**src/rtl/clk_rate_gen.sv**
```systemverilog
// NCO rate generator: phase accumulator emits a tick on every carry, clk_out is the registered accumulator MSB.
// Latency: first add in the first RUN cycle; tick/clk_out are registered (one cycle after the add).
// Backpressure: cfg_ready is low while running; config offers are only taken in IDLE/DONE.
module clk_rate_gen #(
    parameter int CLK_REF_RATE_HZ = 100000000,
    parameter int ACC_WIDTH       = 32,
    parameter int COUNTER_WIDTH   = 32
) (
    input  logic                     clk_ref,
    input  logic                     reset_in_n,
    input  logic                     cfg_valid,
    output logic                     cfg_ready,
    input  logic [ACC_WIDTH-1:0]     cfg_incr,
    input  logic [COUNTER_WIDTH-1:0] cfg_burst,
    input  logic                     start,
    input  logic                     stop,
    output logic                     busy,
    output logic                     done,
    output logic                     tick,
    output logic                     clk_out,
    output logic [COUNTER_WIDTH-1:0] tick_count
);

    if (CLK_REF_RATE_HZ <= 0) begin : g_bad_rate
        $error("clk_rate_gen: CLK_REF_RATE_HZ must be positive");
    end

    typedef enum logic [1:0] {
        IDLE = 2'd0,
        RUN  = 2'd1,
        DONE = 2'd2
    } state_t;

    state_t                   state;
    state_t                   state_nxt;
    logic [ACC_WIDTH-1:0]     acc;
    logic [ACC_WIDTH-1:0]     acc_nxt;
    logic [ACC_WIDTH-1:0]     incr_r;
    logic [ACC_WIDTH-1:0]     incr_nxt;
    logic [COUNTER_WIDTH-1:0] burst_r;
    logic [COUNTER_WIDTH-1:0] burst_nxt;
    logic [COUNTER_WIDTH-1:0] count_nxt;
    logic [COUNTER_WIDTH-1:0] count_inc;
    logic                     tick_nxt;
    logic                     clk_out_nxt;
    logic                     done_nxt;
    logic [ACC_WIDTH:0]       sum;
    logic                     cfg_accept;
    logic                     carry;
    logic                     last_tick;

    assign cfg_ready  = (state != RUN);
    assign cfg_accept = cfg_valid & cfg_ready;
    assign sum        = {1'b0, acc} + {1'b0, incr_r};
    assign carry      = sum[ACC_WIDTH];
    assign count_inc  = tick_count + COUNTER_WIDTH'(1);
    // burst_r == 0 means continuous, so the final-carry compare must never fire then
    assign last_tick  = carry && (burst_r != '0) && (count_inc == burst_r);

    always_comb begin
        state_nxt   = state;
        acc_nxt     = acc;
        incr_nxt    = incr_r;
        burst_nxt   = burst_r;
        count_nxt   = tick_count;
        tick_nxt    = 1'b0;
        clk_out_nxt = 1'b0;
        done_nxt    = done;

        if (cfg_accept) begin
            incr_nxt  = cfg_incr;
            burst_nxt = cfg_burst;
            done_nxt  = 1'b0;
        end

        case (state)
            IDLE, DONE: begin
                if (start && !stop) begin
                    state_nxt = RUN;
                    acc_nxt   = '0;
                    count_nxt = '0;
                    done_nxt  = 1'b0;
                end
            end
            RUN: begin
                // stop discards any carry produced in the same cycle
                if (stop) begin
                    state_nxt = IDLE;
                    acc_nxt   = '0;
                end else begin
                    tick_nxt = carry;
                    if (carry) begin
                        count_nxt = count_inc;
                    end
                    if (last_tick) begin
                        state_nxt = DONE;
                        done_nxt  = 1'b1;
                    end else begin
                        acc_nxt     = sum[ACC_WIDTH-1:0];
                        clk_out_nxt = sum[ACC_WIDTH-1];
                    end
                end
            end
            default: begin
                state_nxt = IDLE;
                acc_nxt   = '0;
            end
        endcase
    end

    always_ff @(posedge clk_ref or negedge reset_in_n) begin
        if (!reset_in_n) begin
            state      <= IDLE;
            acc        <= '0;
            incr_r     <= '0;
            burst_r    <= '0;
            tick_count <= '0;
            tick       <= 1'b0;
            clk_out    <= 1'b0;
            done       <= 1'b0;
            busy       <= 1'b0;
        end else begin
            state      <= state_nxt;
            acc        <= acc_nxt;
            incr_r     <= incr_nxt;
            burst_r    <= burst_nxt;
            tick_count <= count_nxt;
            tick       <= tick_nxt;
            clk_out    <= clk_out_nxt;
            done       <= done_nxt;
            busy       <= (state_nxt == RUN);
        end
    end

endmodule

```
**config.mk**
```make
export PLATFORM = asap7
export DESIGN_NAME = clk_rate_gen
export DESIGN_NICKNAME = d
export VERILOG_FILES = /design/src/rtl/clk_rate_gen.sv
export SDC_FILE = /design/constraint.sdc
export NUM_CORES = 1
export LEC_CHECK = 0
export BUFFER_PORTS_ARGS = -buffer_cell BUFx3_ASAP7_75t_R
export CAP_MARGIN = 20
export CORE_MARGIN = 0.75
export CORE_UTILIZATION = 55
export CORNER = WC
export DETAILED_ROUTE_END_ITERATION = 8
export PLACE_DENSITY_LB_ADDON = 0.05
export SLEW_MARGIN = 0
export SYNTH_ARGS = -nofsm -noshare
export SYNTH_HDL_FRONTEND = slang
export SYNTH_SLANG_ARGS = --single-unit
```
**constraint.sdc**
```tcl
# times in ps, capacitances in fF
create_clock -name clk_ref -period 2250 [get_ports clk_ref]
set_input_delay 450 -clock clk_ref [delete_from_list [all_inputs] [get_ports clk_ref]]
set_output_delay 450 -clock clk_ref [all_outputs]
set_load 0.5 [all_outputs]
```
* After elaboration in Yosys (flattened, before gate mapping)
Index checks and enable logic that the tools add are counted.
Widths: inputs -> output; s select.
** Storage, ports and cells
- Logic and storage cells :: 52
- Bits in registers :: 134
- Bits of input ports :: 69
** Operators by class
- Equality and inequality tests :: 9
- Reductions and logical operators :: 10
- Add/subtract/negate cells :: 2
- Bitwise operators :: 1
- Mux-type cells :: 21
** Operators with widths (count)
- $mux 32 :: 5
- $pmux 32 s2 :: 2
- $add 32x32->33 :: 1
- $add 32x1->32 const B :: 1
- $eq 32x32->1 :: 1
- $reduce_bool 32->1 :: 1
- $mux 1 :: 9
- $mux 2 :: 3
- $ne 2x2->1 const B :: 3
- $eq 2x1->1 const B :: 2
- $pmux 2 s2 :: 1
- $reduce_and 4->1 :: 1
- $logic_and 1x1->1 :: 3
- $ne 3x3->1 const B :: 1
- $eq 2x2->1 const B :: 1
- $logic_not 2->1 :: 1
- $ne 2x1->1 const B :: 1
- $pmux 1 s2 :: 1
- $reduce_and 2->1 :: 1
- $reduce_bool 2->1 :: 1
- $reduce_or 2->1 :: 1
- $and 1x1->1 :: 1
- $logic_not 1->1 :: 1

* Depth between registers and ports, before layout
Gate-level depths: netlist (run 1).
- Depth after elaboration :: 7
- Mapped depth :: 15
- Gate-level depth less buffers :: 12

* Least setup slack after synthesis (run 1)
OpenSTA, ideal clock, no wires.
- Path type :: reg-to-reg
- Start point :: register tick_count[0]
- End point :: register acc[30]
- Setup slack :: 1398.9 ps
- Cell stages (with the launch flop) :: 15
- Clock period less this slack :: 851.1 ps
- Arrival :: 809.4 ps
- Setup time :: 41.7 ps
- Path buffers :: 4
- Path through :: DFFASRHQNx1 -> BUFx3 -> OR5x1 -> BUFx2 -> OR4x1 -> BUFx6f -> OR2x6 -> AO33x2 -> OR5x1 -> OR4x1 -> OR5x1 -> OA21x2 -> BUFx3 -> OA31x2 -> OAI22x1
** On the way
- Longest elaborated chain between the ends :: 5
** Ends and longest elaborated chain
- start: declaration :: line 21 : output logic [COUNTER_WIDTH-1:0] tick_count
- start signal: assignment :: line 127 : tick_count <= count_nxt;
- $add 32x1->32 :: line 56 : assign count_inc = tick_count + COUNTER_WIDTH'(1);
- $eq 32x32->1 :: line 58 : assign last_tick = carry && (burst_r != '0) && (count_inc == burst_r);
- $logic_and 1x1->1 :: line 58
- $ne 3x3->1 (no line)
- $reduce_and 2->1 (no line)
- end signal: assignment :: line 124 : acc <= acc_nxt;
- end: declaration :: line 36 : logic [ACC_WIDTH-1:0] acc;
No other way between the ends.
A chain may end at the register's enable or synchronous reset.

* Worst setup path after layout (run 1)
- Start point :: register tick_count[0]
- End point :: register acc[6]
The elaborated chain is that of the path after synthesis.

==> results of run 1 <==
## area by class of cell
| cell class | instances | area share, % |
|---|---|---|
| tap | 116 | 2.160 |
| tie | 133 | 3.715 |
| sequential | 133 | 32.20 |
| clock inverter | 12 | 1.006 |
| timing repair buffer | 113 | 6.313 |
| multi-input combinational | 721 | 50.38 |
| inverter | 65 | 1.816 |
| clock buffer | 19 | 2.412 |
## metal layers
layer	track usage (%)	wire length (um)	vias to the layer above
M4	2.863	261	76
M7	0	0	-
M6	0	0	0
M5	1.943	51	0
M3	21.37	1289	539
M1	-	-	3642
M2	28.21	1110	5332
## synth_stat cells (all sizes together) (3+ instances only)
master	count	area (um2)
AND2	27	2.362
AND3	24	2.100
AND4	17	1.735
AND5	4	0.4666
AO21	111	9.710
AO211	3	0.6998
AO32	11	1.283
AOI21	11	1.283
BUF	70	5.263
DFFASRHQN	133	50.42
INV	65	2.843
MAJ	33	4.330
NAND2	51	4.520
NAND3	3	0.4811
NOR2	91	7.961
NOR3	4	0.6415
OA21	61	6.226
OA211	7	0.8165
OA22	3	0.4374
OA31	3	0.6561
OAI21	22	2.566
OAI22	24	3.499
OR2	38	3.412
OR3	36	3.149
OR4	17	1.735
OR5	10	1.166
XNOR2	42	6.736
XOR2	61	9.783
## worst max-delay path, delay by kind of cell (launching register included)
kind            cells  cell delay [ps]
buf+inv             2              193
compound gates      3              189
flops               1              124
simple gates        7              612
## cells in the final DEF (no fill, tap or decap), drive strengths merged, types with 22 or more instances in the layout
| cell type | n |
|---|---|
| OA21 | 61 |
| OR3 | 36 |
| INV | 75 |
| AND2 | 27 |
| TIEHI | 133 |
| XNOR2 | 42 |
| NAND2 | 51 |
| XOR2 | 61 |
| MAJ | 33 |
| AND3 | 24 |
| NOR2 | 91 |
| DFFASRHQN | 133 |
| AO21 | 111 |
| OAI22 | 24 |
| OAI21 | 22 |
| OR2 | 38 |
| BUF | 132 |
## logic make-up after synthesis
logic type      after synthesis  share of synthesized area [%]
compound gates              262                          20.45
xor+xnor                    103                          12.02
fa+ha+maj                    34                          3.299
buf+inv                     135                          5.897
flops                       133                          36.68
other cells                   1                        0.03182
simple gates                322                          21.63
## power breakdown
group          switching (mW)  internal, mW
clock                  0.0246        0.0299
combinational          0.0206        0.0247
sequential            0.00881        0.0443
total                  0.0540        0.0989
## path summary, 6_finish.rpt
kind	startpoint	to	slack [ps]	cells after the start
min reg2reg	acc[0]$_DFFE_PN0P_	acc[0]$_DFFE_PN0P_	101	1
max reg2reg	tick_count[0]$_DFFE_PN0P_	acc[6]$_DFFE_PN0P_	1100	12
min	acc[0]$_DFFE_PN0P_	acc[0]$_DFFE_PN0P_	101	1
min in group asynchronous	reset_in_n	incr_r[7]$_DFFE_PN0P_	361	1
max	tick_count[0]$_DFFE_PN0P_	acc[6]$_DFFE_PN0P_	1100	12
max in group asynchronous	reset_in_n	acc[18]$_DFFE_PN0P_	1674	2
## registers in the layout (all words and copies together) (netlist names)
signal / flops
done: 1
state: 2
clk_out: 1
tick: 1
tick_count: 32
acc: 32
incr_r: 32
burst_r: 32
==> results.cfg, run 1 <==
[cells_and_area]
stdcell_area_um2 = 156.6
antenna_cells = 0
final_nets = 1254
regArea_um2 = 50.42
fillers = 1375
drive_gt1_share_pct = 35.62
area.growth.synth_to_final_pct = 13.92
multi_input_area_um2 = 78.89
finalCoreUtilization_pct = 63.42
fin_cells = 1312

[synthesis]
netlist_instances = 990
synth-main-ff-cell = DFFASRHQNx1
synth_cell_types = 40
avgSynthCellArea_um2 = 0.1388
yosysWarnings = 1
yosys_register_bits = 133
ys_seq_area_share_pct = 36.68
syn_area_um2 = 137.5
async_flop_share_pct = 100.0

[sta]
finalHoldViolations = 0
setup_violations = 0
relSlewSlack_pct = 15.84
whs_ps = 100.6
worst_pin_slew_ps = 269.3
min_period_over_period_pct = 51.10
worst_slack_ps = 1100
grt_setup_unrepaired = no
timing.setup.tns_ps = 0
max_freq_ghz = 0.8697
clock_skew_ps = 9.691
period_needed_ps = 1150
drv_slew = 0

[clock_tree]
cts_hold_buf = 0
cts_resized = 0
htree_levels = 4
clk_latency_ps = 127
cts_setup_buffers = 0
numCtsBuffers = 17
clk_pin_slew_ps = 24
cts_tree = done
cts-root-buf = BUFx4
cts_num_sinks = 133
clockBufferDepth = 2

[global_route]
grt_remaining_overflow = 0
grtUsageTotal_pct = 11.07
grt_max_degree = 73
grt_pass1_wl_mm = 4.338
grt_pass1_vias = 8822

[placement]
io_buffers = 105
dp_hpwl_mm = 1.973
dpl_worst_slack_ps = 1113
place_congestion = 0.5735
dpl.cell_count = 1281
placed_area_um2 = 151.2

[worst_setup_path]
critPathMaxStageDelay_ps = 139
cp-start-kind = register
worstPathRequired_ps = 2357
worstPathCellList = OR5x1 -> OR4x1 -> BUFx2 -> OR2x6 -> AO33x2 -> OR5x1 -> OR4x1 -> OR5x1 -> OA21x2 -> BUFx2 -> NAND2x2 -> OAI22x1
crit_top_cell = OR5x1
cp.arrival_ps = 1257
end_kind = register
crit_slowest_cell = NAND2x2
critPathKind = reg -> reg
cp_max_fo = 29

[min_path]
hold_class = reg -> reg

[die]
die_w_um = 17.31
die_area_um2 = 299.6
start_util_pct = 55.67
core_area_um2 = 246.9
ios = 106
row_count = 58
die_h_um = 17.31

[route]
drt_iter0_drc = 193
routed_wl_mm = 2.711
drc = 0
wire_per_inst_um = 2.066
antenna_left = 0
drtPass1Iterations = 4
vias = 9589
vias_per_cell = 7.309

[pwr]
max-vdd-ir-drop_v = 0.0005182
total_power_mw = 0.1545
power_density_nw_per_um2 = 986.9
leakage_nw = 1677

[outcome]
outcome = complete, no violations

[flow_run]
cap_violations = 0
Note: power is estimated with default switching activity, not from simulation.
==> inputs of run 2 (changes only) <==
clock period = 960 ps   (was 2250 ps; I/O delays follow)
==> run 2 against run 1 <==
Register-to-register slack lost 1100 ps. Hold slack lost 9.9 ps. Non-clock buffer count grew 16. Flip-flop and latch count is the same. Worst setup slack lost 1100 ps. Global-route usage grew 0.44 points. First-iteration DRC count grew 25%. Core utilization grew 0.55 points. Critical endpoint is now acc[9]$_DFFE_PN0P_.
==> results.cfg, run 2 (synthesis results as in run 1) <==
[placement]
io_buffers = 105
dp_hpwl_mm = 2.021
dpl_worst_slack_ps = 27.44
placed_area_um2 = 152.6
place_congestion = 0.5988
dpl.cell_count = 1297

[sta]
finalHoldViolations = 0
drv_slew = 0
worst_slack_ps = 36.00
clock_skew_ps = 10.24
min_period_over_period_pct = 96.25
grt_setup_unrepaired = no
setup_violations = 0
relSlewSlack_pct = 20.97
max_freq_ghz = 1.082
whs_ps = 90.67
period_needed_ps = 924.0
timing.setup.tns_ps = 0
worst_pin_slew_ps = 252.9

[cells_and_area]
final_nets = 1270
fin_cells = 1329
drive_gt1_share_pct = 36.60
area.growth.synth_to_final_pct = 14.90
finalCoreUtilization_pct = 63.96
layout_common_cells = 133 x DFFASRHQNx1, 133 x TIEHIx1, 111 x AO21x1
stdcell_area_um2 = 157.9
fillers = 1407
antenna_cells = 0

[flow_run]
cap_violations = 0

[die]
die_h_um = 17.31
die_area_um2 = 299.6
ios = 106
die_w_um = 17.31
row_count = 58
core_area_um2 = 246.9
start_util_pct = 55.67

[worst_setup_path]
worstPathRequired_ps = 1046
rr_startpoint = tick_count[12]$_DFFE_PN0P_
cp-start-kind = register
critPathLaunch = tick_count[12]$_DFFE_PN0P_
cp.arrival_ps = 1010
critPathKind = reg -> reg
cp_max_fo = 19
end_kind = register

[clock_tree]
cts_tree = done
clk_pin_slew_ps = 25
cts_num_sinks = 133
htree_levels = 4
numCtsBuffers = 17
cts_setup_buffers = 0
clk_latency_ps = 128
clockBufferDepth = 2
cts_hold_buf = 0
cts_resized = 0
cts-root-buf = BUFx4

[global_route]
grt_remaining_overflow = 0
grt_pass1_wl_mm = 4.472
grt_pass1_vias = 8968
grt_max_degree = 69
grtUsageTotal_pct = 11.51

[pwr]
max-vdd-ir-drop_v = 0.001254
total_power_mw = 0.3696
leakage_nw = 1717
power_density_nw_per_um2 = 2340

[route]
antenna_left = 0
vias_per_cell = 7.440
routed_wl_mm = 2.790
drt_iter0_drc = 241
drtPass1Iterations = 4
drc = 0
vias = 9888
wire_per_inst_um = 2.099

[min_path]
min_from = cfg_burst[18]
hold_class = in -> reg

[outcome]
outcome = complete, no violations
## run 2: cell count changes in the layout (fill, tap and decap cells not counted), moves of 2 or more
cell	previous run	this run
BUFx3	104	106
BUFx6f	0	3
BUFx2	6	19
INVx5	4	2
BUFx8	0	3
## run 2: layer usage
layer  vias to the layer above  wire length [um]  track usage [%]
M1                        3675                 -                -
M2                        5546              1119            28.97
M6                           0                 0                0
M7                           -                 0                0
M3                         584              1331            22.37
M5                           0                55            2.429
M4                          83               284            2.785
## run 2: path summary, 6_finish.rpt
kind,end,slack (ps),depth (start not counted)
min in group asynchronous,incr_r[8]$_DFFE_PN0P_,98,1
max,acc[9]$_DFFE_PN0P_,36,12
max reg2reg,acc[9]$_DFFE_PN0P_,36,12
min reg2reg,tick_count[12]$_DFFE_PN0P_,100,1
min,burst_r[18]$_DFFE_PN0P_,91,2
max in group asynchronous,acc[0]$_DFFE_PN0P_,670,2
## run 2: layout make-up
| class | instances | area, um2 | share of cell area (%) |
|---|---|---|---|
| clock buffers | 24 | 4.578 | 2.899 |
| clock inverters | 8 | 0.7436 | 0.4708 |
| inverters | 65 | 2.843 | 1.800 |
| multi-input cells | 721 | 78.91 | 49.96 |
| flip-flops and latches | 133 | 50.42 | 31.92 |
| well taps | 116 | 3.383 | 2.142 |
| tie cells | 133 | 5.817 | 3.683 |
| repair buffers | 129 | 11.26 | 7.126 |
## run 2: worst max-delay path, cell delays in order (launching register included)
cell and delay (ps):
DFFASRHQNx1 115, OR4x1 67, OR4x2 109, BUFx3 68, OR4x1 75, XNOR2x2 48, AO21x1 34, OR5x1 58
OR5x1 84, OA21x2 67, BUFx2 81, OA21x2 49, OAI22x1 20
## run 2: power by group
group          leakage, nW  switching (mW)  total (mW)  internal, mW
registers              277          0.0207       0.125         0.104
logic                 1330          0.0485       0.108        0.0581
clock network          105          0.0567       0.137        0.0802
==> inputs of run 3 (changes only) <==
CORE_UTILIZATION = 35   (was 55)
==> run 3 against run 2 <==
First-iteration DRC count down 13%. Register-to-register slack better by 4 ps. Design area up 0.66%. Highest routed layer unchanged. Core utilization down 23 points. Clock power about the same. Critical path type unchanged. Count of clock-buffer cells in the layout unchanged.
==> results.cfg, run 3 (synthesis results as in run 1) <==
[route]
vias_per_cell = 7.045
drt_iter0_drc = 210
wire_per_inst_um = 2.335
antenna_left = 0
vias = 9567
drtPass1Iterations = 3
routed_wl_mm = 3.171
drc = 0

[cells_and_area]
final_nets = 1269
antenna_cells = 0
drive_gt1_share_pct = 36.47
area.growth.synth_to_final_pct = 15.66
layout_common_cells = 133 x DFFASRHQNx1, 133 x TIEHIx1, 111 x AO21x1
finalCoreUtilization_pct = 40.81
stdcell_area_um2 = 159.0
fillers = 2099

[global_route]
grt_pass1_wl_mm = 4.851
grt_pass1_vias = 9019
grt_max_degree = 66
grt_remaining_overflow = 0
grtUsageTotal_pct = 8.584

[worst_setup_path]
crit_top_cell = OR4x1
critPathMaxStageDelay_ps = 114
cp.arrival_ps = 1009
crit_slowest_cell = DFFASRHQNx1
cp-start-kind = register
cp_max_fo = 38
critPathKind = reg -> reg
end_kind = register
worstPathCellList = OR5x1 -> OR4x1 -> BUFx3 -> OR3x1 -> XNOR2x2 -> OR4x1 -> OR4x1 -> OR5x1 -> OA21x2 -> BUFx6f -> OA31x2 -> OAI22x1
worstPathRequired_ps = 1049

[sta]
timing.setup.tns_ps = 0
period_needed_ps = 920.2
drv_slew = 0
clock_skew_ps = 7.931
setup_violations = 0
worst_pin_slew_ps = 222.0
max_freq_ghz = 1.087
grt_setup_unrepaired = no
whs_ps = 74.82
finalHoldViolations = 0
relSlewSlack_pct = 30.61
min_period_over_period_pct = 95.85

[min_path]
hold_class = in -> async

[placement]
dp_hpwl_mm = 2.334
placed_area_um2 = 153.5
io_buffers = 105
place_congestion = 0.5555

[die]
die_w_um = 21.32
start_util_pct = 35.29
ios = 106
die_area_um2 = 454.4
core_area_um2 = 389.5
row_count = 73
die_h_um = 21.32

[clock_tree]
cts-root-buf = BUFx4
cts_hold_buf = 0
clk_latency_ps = 130
clk_pin_slew_ps = 24
clockBufferDepth = 2
cts_tree = done
numCtsBuffers = 17
cts_num_sinks = 133
htree_levels = 4

[flow_run]
cap_violations = 0

[pwr]
max-vdd-ir-drop_v = 0.0009930
power_density_nw_per_um2 = 2319
total_power_mw = 0.3686
leakage_nw = 1716

[outcome]
outcome = complete, no violations
[run 3: cell types whose count changed in the layout (fill, tap and decap cells not counted)]
cell and delta:
BUFx6f +2, BUFx2 -2, INVx6 -1, BUFx3 +1, BUFx8 +1, OR4x1 +1
BUFx5 -2, OR4x2 -1, BUFx10 -1, CKINVDCx5p33 +1
[run 3: final timing paths]
path / start / to / cells after the start / slack [ps]
worst min register to register: tick_count[12]$_DFFE_PN0P_ / tick_count[12]$_DFFE_PN0P_ / 1 / 98
worst max-delay path: tick_count[4]$_DFFE_PN0P_ / acc[30]$_DFFE_PN0P_ / 12 / 40
min in group clk_ref: cfg_burst[13] / burst_r[13]$_DFFE_PN0P_ / 2 / 89
max in group asynchronous: reset_in_n / burst_r[4]$_DFFE_PN0P_ / 2 / 665
worst max register to register: tick_count[4]$_DFFE_PN0P_ / acc[30]$_DFFE_PN0P_ / 12 / 40
worst min-delay path: reset_in_n / incr_r[13]$_DFFE_PN0P_ / 1 / 75
[run 3: worst max-delay path: cells and delay by family, from the launching register on]
kind | cells | cell delay, ps
buffers and inverters | 2 | 120
XOR/XNOR | 1 | 51
flip-flops | 1 | 114
AND/OR/NAND/NOR | 6 | 446
AO/OA/AOI/OAI | 3 | 140
[run 3: metal layers]
layer / routed length [um] / GRT usage [%] / part of all wire, % / vias up
M2: 1291 / 18.85 / 41 / 5489
M1: - / - / - / 3673
M7: 0 / 0 / 0 / -
M4: 142 / 2.456 / 4.5 / 90
M5: 76 / 1.976 / 2.4 / 0
M6: 0 / 0 / 0 / 0
M3: 1660 / 18.41 / 52 / 315
[run 3: cell type report]
class                   count  area (um2)  area share, %
multi-input cells         721       78.89          49.62
flip-flops and latches    133       50.42          31.71
repair buffers            128       11.26          7.080
tie cells                 133       5.817          3.659
clock buffers              24       4.549          2.861
well taps                 146       4.257          2.678
inverters                  65       2.843          1.788
clock inverters             8      0.9477         0.5961
[run 3: what timing repair did]
| item | CTS | global route |
|---|---|---|
| endpoints found under the setup margin | 0 | 1 |
| setup buffers | 0 | 0 |
| gates resized for setup | 0 | 1 |
[run 3: stage by stage]
step | std cells | setup WS (ps)
CTS | 1358 | 24.05
floorplan | 1122 | 108.9
finish | 1358 | 39.83
global route | 1358 | 12.79
global placement | 1326 | 39.49
detailed placement | 1326 | 31.30
[run 3: report_power, final]
| group | internal, mW | switching [mW] | leakage, nW |
|---|---|---|---|
| Clock | 0.0796 | 0.0554 | 104 |
| Combinational | 0.0582 | 0.0492 | 1330 |
| Sequential | 0.104 | 0.0207 | 277 |
| Total | 0.242 | 0.125 | 1720 |
